--- src/rtl/pipe_ctrl_pkg.sv ---
// rtl/pipe_ctrl_pkg.sv - shared pipeline control types for the hazard sequencer
package pipe_ctrl_pkg;

  typedef enum logic [1:0] {
    RUN      = 2'd0,
    MEM_WAIT = 2'd1,
    DRAIN    = 2'd2,
    HALTED   = 2'd3
  } hz_state_e;

  // Per-stage register controls; a flush wins over the enable in the stage register.
  typedef struct packed {
    logic pc_en;
    logic if_id_en;
    logic if_id_flush;
    logic id_ex_en;
    logic id_ex_flush;
    logic ex_mem_en;
    logic mem_wb_flush;
  } stage_ctrl_t;

  // Everything advances, nothing squashed.
  localparam stage_ctrl_t STAGE_RUN = '{
    pc_en: 1'b1, if_id_en: 1'b1, if_id_flush: 1'b0, id_ex_en: 1'b1,
    id_ex_flush: 1'b0, ex_mem_en: 1'b1, mem_wb_flush: 1'b0};

  // Memory not ready: hold PC..EX/MEM and push a bubble into WB.
  localparam stage_ctrl_t STAGE_FREEZE = '{
    pc_en: 1'b0, if_id_en: 1'b0, if_id_flush: 1'b0, id_ex_en: 1'b0,
    id_ex_flush: 1'b0, ex_mem_en: 1'b0, mem_wb_flush: 1'b1};

  // Halted: every register holds.
  localparam stage_ctrl_t STAGE_HOLD = '{
    pc_en: 1'b0, if_id_en: 1'b0, if_id_flush: 1'b0, id_ex_en: 1'b0,
    id_ex_flush: 1'b0, ex_mem_en: 1'b0, mem_wb_flush: 1'b0};

endpackage

--- src/rtl/pipe_hazard_sequencer_if.sv ---
// rtl/pipe_hazard_sequencer_if.sv - hazard request and stage control bundle
interface pipe_hazard_sequencer_if #(
  parameter int CNT_W = 32
);
  logic             i_load_use;
  logic             i_br_taken_ex;
  logic             i_mem_req;
  logic             i_mem_ready;
  logic             i_halt_req;
  logic             i_resume;
  logic             o_pc_en;
  logic             o_if_id_en;
  logic             o_if_id_flush;
  logic             o_id_ex_en;
  logic             o_id_ex_flush;
  logic             o_ex_mem_en;
  logic             o_mem_wb_flush;
  logic             o_mem_err;
  logic             o_halted;
  logic [1:0]       o_state;
  logic [CNT_W-1:0] o_stall_cnt;
  logic [CNT_W-1:0] o_flush_cnt;

  // Pipeline side: raises hazard requests, consumes stage controls.
  modport master (
    output i_load_use, i_br_taken_ex, i_mem_req, i_mem_ready, i_halt_req, i_resume,
    input  o_pc_en, o_if_id_en, o_if_id_flush, o_id_ex_en, o_id_ex_flush,
           o_ex_mem_en, o_mem_wb_flush, o_mem_err, o_halted, o_state,
           o_stall_cnt, o_flush_cnt
  );

  // Sequencer side.
  modport slave (
    input  i_load_use, i_br_taken_ex, i_mem_req, i_mem_ready, i_halt_req, i_resume,
    output o_pc_en, o_if_id_en, o_if_id_flush, o_id_ex_en, o_id_ex_flush,
           o_ex_mem_en, o_mem_wb_flush, o_mem_err, o_halted, o_state,
           o_stall_cnt, o_flush_cnt
  );
endinterface

--- src/rtl/pipe_hazard_sequencer_sat_counter.sv ---
// rtl/pipe_hazard_sequencer_sat_counter.sv - saturating event counter
module sat_counter #(
  parameter int W = 32
) (
  input  logic         clk,
  input  logic         clear,
  input  logic         inc,
  output logic [W-1:0] count
);

  // Count qualifying cycles, stick at all-ones instead of wrapping.
  always_ff @(posedge clk) begin
    if (clear) begin
      count <= '0;
    end else if (inc && (count != {W{1'b1}})) begin
      count <= count + W'(1);
    end
  end

endmodule

--- src/rtl/pipe_hazard_sequencer.sv ---
// rtl/pipe_hazard_sequencer.sv - stall/flush scheduler for the 5-stage pipeline
module pipe_hazard_sequencer
  import pipe_ctrl_pkg::*;
#(
  parameter int MEM_TIMEOUT  = 16,
  parameter int DRAIN_CYCLES = 4,
  parameter int CNT_W        = 32
) (
  input logic                    i_clk,
  input logic                    i_reset,
  pipe_hazard_sequencer_if.slave hz
);

  localparam logic [1:0] S_RUN      = RUN;
  localparam logic [1:0] S_MEM_WAIT = MEM_WAIT;
  localparam logic [1:0] S_DRAIN    = DRAIN;
  localparam logic [1:0] S_HALTED   = HALTED;

  localparam int WAIT_W  = $clog2(MEM_TIMEOUT + 1);
  localparam int DRAIN_W = (DRAIN_CYCLES > 1) ? $clog2(DRAIN_CYCLES) : 1;

  logic [1:0]         state, state_nxt;
  logic [WAIT_W-1:0]  wait_cnt, wait_nxt;
  logic [DRAIN_W-1:0] drain_cnt, drain_nxt;
  stage_ctrl_t        ctl;
  logic               mem_err;
  logic               halted;
  logic               stall_inc;
  logic               flush_inc;
  logic               mem_stall;

  assign mem_stall = hz.i_mem_req & ~hz.i_mem_ready;

  // Priority resolution of the hazard sources and next-state selection.
  always_comb begin
    ctl       = STAGE_RUN;
    mem_err   = 1'b0;
    halted    = 1'b0;
    stall_inc = 1'b0;
    flush_inc = 1'b0;
    state_nxt = state;
    wait_nxt  = wait_cnt;
    drain_nxt = drain_cnt;
    if (!i_reset) begin
      case (state)
        S_RUN: begin
          if (mem_stall) begin
            // Branch/load-use stay asserted while EX/ID are frozen; they are served later.
            ctl       = STAGE_FREEZE;
            stall_inc = 1'b1;
            state_nxt = S_MEM_WAIT;
            wait_nxt  = WAIT_W'(1);
          end else if (hz.i_br_taken_ex) begin
            ctl.if_id_flush = 1'b1;
            ctl.id_ex_flush = 1'b1;
            flush_inc       = 1'b1;
          end else if (hz.i_load_use) begin
            ctl.pc_en       = 1'b0;
            ctl.if_id_en    = 1'b0;
            ctl.id_ex_flush = 1'b1;
            stall_inc       = 1'b1;
          end else if (hz.i_halt_req) begin
            state_nxt = S_DRAIN;
            drain_nxt = '0;
          end
        end
        S_MEM_WAIT: begin
          if (hz.i_mem_ready) begin
            state_nxt = S_RUN;
            wait_nxt  = '0;
          end else if (wait_cnt == WAIT_W'(MEM_TIMEOUT)) begin
            // Give up on the access: report it and drop it from MEM/WB.
            mem_err          = 1'b1;
            ctl.mem_wb_flush = 1'b1;
            state_nxt        = S_RUN;
            wait_nxt         = '0;
          end else begin
            ctl       = STAGE_FREEZE;
            stall_inc = 1'b1;
            wait_nxt  = wait_cnt + WAIT_W'(1);
          end
        end
        S_DRAIN: begin
          ctl.pc_en       = 1'b0;
          ctl.if_id_flush = 1'b1;
          if (mem_stall) begin
            ctl       = STAGE_FREEZE;
            stall_inc = 1'b1;
          end else if (hz.i_load_use && !hz.i_br_taken_ex) begin
            // Keep the dependent instruction in ID instead of squashing it; drain holds.
            ctl.if_id_flush = 1'b0;
            ctl.if_id_en    = 1'b0;
            ctl.id_ex_flush = 1'b1;
            stall_inc       = 1'b1;
          end else begin
            if (hz.i_br_taken_ex) begin
              ctl.id_ex_flush = 1'b1;
              flush_inc       = 1'b1;
            end
            if (drain_cnt == DRAIN_W'(DRAIN_CYCLES - 1)) begin
              state_nxt = S_HALTED;
              drain_nxt = '0;
            end else begin
              drain_nxt = drain_cnt + DRAIN_W'(1);
            end
          end
        end
        S_HALTED: begin
          ctl    = STAGE_HOLD;
          halted = 1'b1;
          if (hz.i_resume) begin
            state_nxt = S_RUN;
          end
        end
        default: state_nxt = S_RUN;
      endcase
    end
  end

  // State and sequencing counters.
  always_ff @(posedge i_clk) begin
    if (i_reset) begin
      state     <= S_RUN;
      wait_cnt  <= '0;
      drain_cnt <= '0;
    end else begin
      state     <= state_nxt;
      wait_cnt  <= wait_nxt;
      drain_cnt <= drain_nxt;
    end
  end

  sat_counter #(.W(CNT_W)) u_stall_cnt (
    .clk   (i_clk),
    .clear (i_reset),
    .inc   (stall_inc),
    .count (hz.o_stall_cnt)
  );

  sat_counter #(.W(CNT_W)) u_flush_cnt (
    .clk   (i_clk),
    .clear (i_reset),
    .inc   (flush_inc),
    .count (hz.o_flush_cnt)
  );

  assign hz.o_pc_en        = ctl.pc_en;
  assign hz.o_if_id_en     = ctl.if_id_en;
  assign hz.o_if_id_flush  = ctl.if_id_flush;
  assign hz.o_id_ex_en     = ctl.id_ex_en;
  assign hz.o_id_ex_flush  = ctl.id_ex_flush;
  assign hz.o_ex_mem_en    = ctl.ex_mem_en;
  assign hz.o_mem_wb_flush = ctl.mem_wb_flush;
  assign hz.o_mem_err      = mem_err;
  assign hz.o_halted       = halted;
  assign hz.o_state        = state;

endmodule

--- src/flat_wrapper.sv ---
// flat-port wrapper written by rule: the top's interface ports become plain ports
module pipe_hazard_sequencer_flat import pipe_ctrl_pkg::*;
#(
  parameter int MEM_TIMEOUT  = 16,
  parameter int DRAIN_CYCLES = 4,
  parameter int CNT_W        = 32
)
  (i_clk, i_reset, hz_i_load_use, hz_i_br_taken_ex, hz_i_mem_req, hz_i_mem_ready, hz_i_halt_req, hz_i_resume, hz_o_pc_en, hz_o_if_id_en, hz_o_if_id_flush, hz_o_id_ex_en, hz_o_id_ex_flush, hz_o_ex_mem_en, hz_o_mem_wb_flush, hz_o_mem_err, hz_o_halted, hz_o_state, hz_o_stall_cnt, hz_o_flush_cnt);
  pipe_hazard_sequencer_if #(.CNT_W(CNT_W)) hz_i ();
  input logic i_clk;
  input logic i_reset;
  input wire logic [$bits(hz_i.i_load_use)-1:0] hz_i_load_use;
  input wire logic [$bits(hz_i.i_br_taken_ex)-1:0] hz_i_br_taken_ex;
  input wire logic [$bits(hz_i.i_mem_req)-1:0] hz_i_mem_req;
  input wire logic [$bits(hz_i.i_mem_ready)-1:0] hz_i_mem_ready;
  input wire logic [$bits(hz_i.i_halt_req)-1:0] hz_i_halt_req;
  input wire logic [$bits(hz_i.i_resume)-1:0] hz_i_resume;
  output wire logic [$bits(hz_i.o_pc_en)-1:0] hz_o_pc_en;
  output wire logic [$bits(hz_i.o_if_id_en)-1:0] hz_o_if_id_en;
  output wire logic [$bits(hz_i.o_if_id_flush)-1:0] hz_o_if_id_flush;
  output wire logic [$bits(hz_i.o_id_ex_en)-1:0] hz_o_id_ex_en;
  output wire logic [$bits(hz_i.o_id_ex_flush)-1:0] hz_o_id_ex_flush;
  output wire logic [$bits(hz_i.o_ex_mem_en)-1:0] hz_o_ex_mem_en;
  output wire logic [$bits(hz_i.o_mem_wb_flush)-1:0] hz_o_mem_wb_flush;
  output wire logic [$bits(hz_i.o_mem_err)-1:0] hz_o_mem_err;
  output wire logic [$bits(hz_i.o_halted)-1:0] hz_o_halted;
  output wire logic [$bits(hz_i.o_state)-1:0] hz_o_state;
  output wire logic [$bits(hz_i.o_stall_cnt)-1:0] hz_o_stall_cnt;
  output wire logic [$bits(hz_i.o_flush_cnt)-1:0] hz_o_flush_cnt;
  assign hz_i.i_load_use = hz_i_load_use;
  assign hz_i.i_br_taken_ex = hz_i_br_taken_ex;
  assign hz_i.i_mem_req = hz_i_mem_req;
  assign hz_i.i_mem_ready = hz_i_mem_ready;
  assign hz_i.i_halt_req = hz_i_halt_req;
  assign hz_i.i_resume = hz_i_resume;
  assign hz_o_pc_en = hz_i.o_pc_en;
  assign hz_o_if_id_en = hz_i.o_if_id_en;
  assign hz_o_if_id_flush = hz_i.o_if_id_flush;
  assign hz_o_id_ex_en = hz_i.o_id_ex_en;
  assign hz_o_id_ex_flush = hz_i.o_id_ex_flush;
  assign hz_o_ex_mem_en = hz_i.o_ex_mem_en;
  assign hz_o_mem_wb_flush = hz_i.o_mem_wb_flush;
  assign hz_o_mem_err = hz_i.o_mem_err;
  assign hz_o_halted = hz_i.o_halted;
  assign hz_o_state = hz_i.o_state;
  assign hz_o_stall_cnt = hz_i.o_stall_cnt;
  assign hz_o_flush_cnt = hz_i.o_flush_cnt;
  pipe_hazard_sequencer #(.MEM_TIMEOUT(MEM_TIMEOUT), .DRAIN_CYCLES(DRAIN_CYCLES), .CNT_W(CNT_W)) u_core (.i_clk(i_clk), .i_reset(i_reset), .hz(hz_i));
endmodule
--- config.mk ---
export PLATFORM = ihp-sg13g2
export DESIGN_NAME = pipe_hazard_sequencer_flat
export DESIGN_NICKNAME = d
export VERILOG_FILES = /design/src/rtl/pipe_ctrl_pkg.sv /design/src/rtl/pipe_hazard_sequencer_if.sv /design/src/rtl/pipe_hazard_sequencer_sat_counter.sv /design/src/rtl/pipe_hazard_sequencer.sv /design/src/flat_wrapper.sv
export SDC_FILE = /design/constraint.sdc
export NUM_CORES = 1
export LEC_CHECK = 0
export BUFFER_PORTS_ARGS = -buffer_cell sg13g2_buf_2
export CORE_MARGIN = 25
export CORE_UTILIZATION = 40
export DETAILED_ROUTE_END_ITERATION = 6
export MAX_ROUTING_LAYER = Metal4
export PLACE_DENSITY_LB_ADDON = 0.05
export RECOVER_POWER = 25
export SLEW_MARGIN = 20
export SYNTH_ARGS = -nofsm -noshare
export SYNTH_HDL_FRONTEND = slang
export SYNTH_SLANG_ARGS = --single-unit
--- constraint.sdc ---
create_clock -name i_clk -period 3.3 [get_ports i_clk]
set_input_delay 0.33 -clock i_clk [delete_from_list [all_inputs] [get_ports i_clk]]
set_output_delay 0.33 -clock i_clk [all_outputs]
set_load 0.005 [all_outputs]
==> run_results.csv <==
group,metric,value,unit
logic_synthesis,synth_top_area_share,47.0,%
cts,cts_tree,"built",
timing,drv_fanout,1,
cts,htree_num_levels,4,
status,status,"finished, violations left",
logic_synthesis,syn-cell-area,7600,sq um
timing,worstMarginPinSlew,478,ps
cts,cts_sinks,73,
timing,fmax,0.551,GHz
logic_synthesis,yosysSeqAreaShare,47.0,%
detailed_routing,dr_wl_metal4,172,microns
logic_synthesis,ys_dominant_reg_cell,"dfrbpq_1",
power,power,1.90,mW
worst_setup_path,cp-start-kind,"flop",
status,violations,"fanout limit",
detailed_routing,wl_metal2,7.79,mm
flow_run,drv_cap,0,
logic_synthesis,netlist_instances,478,
detailed_routing,ant_nets,0,
logic_synthesis,avgSynthCellArea,15.9,sq um
timing,slew_headroom,81.0,%
global_route,grt_use_total,7.92,%
timing,tns,0,ps
placement,dpl_cell_area,8730,sq um
detailed_routing,route.metal3.wl,6.96,mm
logic_synthesis,synth_common_cells,"73 x dfrbpq_1, 70 x nor2_1, 32 x nand3_1",
layout,fin_nets,648,
cts,cts_hold_buf,0,
placement,hpwl,11.9,mm
global_route,grt_pass1_wl,23.7,mm
detailed_routing,drt_iter0_markers,172,
die,num_rows,36,
logic_synthesis,synth-seq-cells,73,
detailed_routing,vias_per_cell,5.53,
worst_setup_path,crit_type,"reg -> out",
layout,design_area,9100,sq um
layout,nFillCells,1156,
placement,gp_congestion,0.676,
die,die_area,35300,sq um
power,ir_drop,3.18,mV
detailed_routing,drc,0,
cts,root_buffer,"buf_4",
die,ios,83,
detailed_routing,top_layer_used,"Metal4",
cts,path_clk_slew,30,ps
cts,cts_made_buffers,17,
layout,area_delta_synth_final,19.6,%
logic_synthesis,ys_types,37,
worst_hold_path,hold_class,"in -> reg",
layout,diodes,0,
worst_setup_path,cp.arrival,1480,ps
logic_synthesis,yosysMostFrequentCell,"dfrbpq_1",
global_route,overflow,0,
worst_setup_path,slowest_stage,"nor4_1",
power,p_leak,626,nW
die,die_h,188,microns
timing,period_minus_slack,1810,ps
timing,rsz0062_at_grt,"false",
layout,drive_gt1_share,11.2,%
worst_setup_path,critical_path.max_fanout,8,
power,power_density,209,nW/um^2
worst_setup_path,max_stage_delay,260,ps
die,floorplan.tapcells,0,
timing,slew_viol_final,0,
worst_setup_path,end_kind,"primary output",
worst_hold_path,whs_path_depth,2,
timing,hold_viol,0,
detailed_routing,drt_pre_antenna_iters,4,
global_route,grt_max_degree,17,
die,die_x,188,microns
timing,skew,3.06,ps
logic_synthesis,synth.area.top_cells,"dfrbpq_1 47%, nor2_1 6.7%, xnor2_1 4.8%, xor2_1 4.2%, nand3_1 3.8%",
logic_synthesis,synth-warning-count,1,
detailed_routing,wirelength,14.9,mm
cts,clock_latency,330,ps
worst_setup_path,cp_data_required_time,2970,ps
global_route,antenna_found_initial,0,
worst_setup_path,crit_path_cell_trace,"nor4_1 -> a21oi_1 -> mux2_1 -> o21ai_1 -> nand2b_1 -> buf_2",
global_route,grt_pass1_vias,3749,
cts,post_cts_resized,0,
die,coreArea,18700,sq um
cts,clock_path_buffers,2,
placement,port_buffers,82,
detailed_routing,avgRoutedWirePerCell,23.1,microns
detailed_routing,vias,3570,
timing,finalSetupViolCount,0,
cts,cts_setup_buffers,0,
timing,fin_crit_sh,55.0,%
die,start_util,40.7,%
logic_synthesis,yosys.area.top_type,"dfrbpq_1",
worst_setup_path,r2r_cells,9,
cell type report:
class | instances | area [sq um] | share of cell area (%)
Tie cell | 73 | 530 | 5.82
Inverter | 22 | 120 | 1.32
Clock inverter | 7 | 38.1 | 0.419
Sequential cell | 73 | 3580 | 39.3
Multi-Input combinational cell | 350 | 3610 | 39.7
Clock buffer | 17 | 392 | 4.31
Timing Repair Buffer | 103 | 831 | 9.14
cell families (layout without fill, tap and decap cells):
family / after synthesis / in the layout / share of synthesized area, %
AND/OR/NAND/NOR: 257 / 257 / 31.6
XOR/XNOR: 47 / 47 / 8.97
flip-flops: 73 / 73 / 47.0
buffers and inverters: 54 / 149 / 5.39
other: 1 / 73 / 0.0955
multiplexers: 5 / 5 / 1.46
AO/OA/AOI/OAI: 41 / 41 / 5.49
routing by layer:
metal / track usage [%] / vias to the layer above
Metal4: 0 / 0
Metal3: 9.66 / 49
Metal5: - / -
Metal2: 13.6 / 1565
Metal1: - / 1956
power by group:
group | switching (mW) | total [mW] | internal (mW)
logic | 0.0495 | 0.0758 | 0.0262
clock network | 0.241 | 0.613 | 0.371
registers | 0.00703 | 1.21 | 1.21
total | 0.298 | 1.90 | 1.60
cell usage in the layout, fill, tap and decap left out, types with 22 or more instances in the layout:
master,count
nand3_1,32
xnor2_1,25
buf_1,57
tiehi,73
inv_1,29
nand2_1,26
xor2_1,22
nor2_1,70
dfrbpq_1,73
nor3_1,22
buf_2,46
critical path: cells and delay by family, from the launching register on:
| kind | cells | cell delay (ps) |
|---|---|---|
| simple gates | 2 | 360 |
| compound gates | 2 | 320 |
| flops | 1 | 240 |
| mux | 1 | 150 |
| buf+inv | 1 | 80 |
flip-flops by register name (all words and copies together) (netlist names):
name and count:
u_core.wait_cnt 5, u_core.drain_cnt 2, u_core.u_flush_cnt.count 32, u_core.u_stall_cnt.count 32
u_core.hz.o_state 2
final timing paths:
check                                 end  slack [ps]                    startpoint
max                         hz_o_if_id_en        1490            u_core.wait_cnt[0]
min          u_core.u_stall_cnt.count[25]         170                       i_reset
max reg2reg  u_core.u_stall_cnt.count[15]        1610          u_core.hz.o_state[0]
min reg2reg  u_core.u_stall_cnt.count[16]         310  u_core.u_stall_cnt.count[16]
per-stage QoR:
stage / cells / hold WS, ps / worst slack (ps) / util [%]
after floorplan: 550 / 287 / 1820 / -
final: 645 / 173 / 1490 / 48.7
after CTS: 645 / 156 / 1440 / 49.0
after global routing: 645 / 160 / 1350 / 48.7
after global placement: 621 / 302 / 1600 / 46.7
after detailed placement: 621 / 306 / 1570 / 46.7
Note: power is estimated with default switching activity, not from simulation.
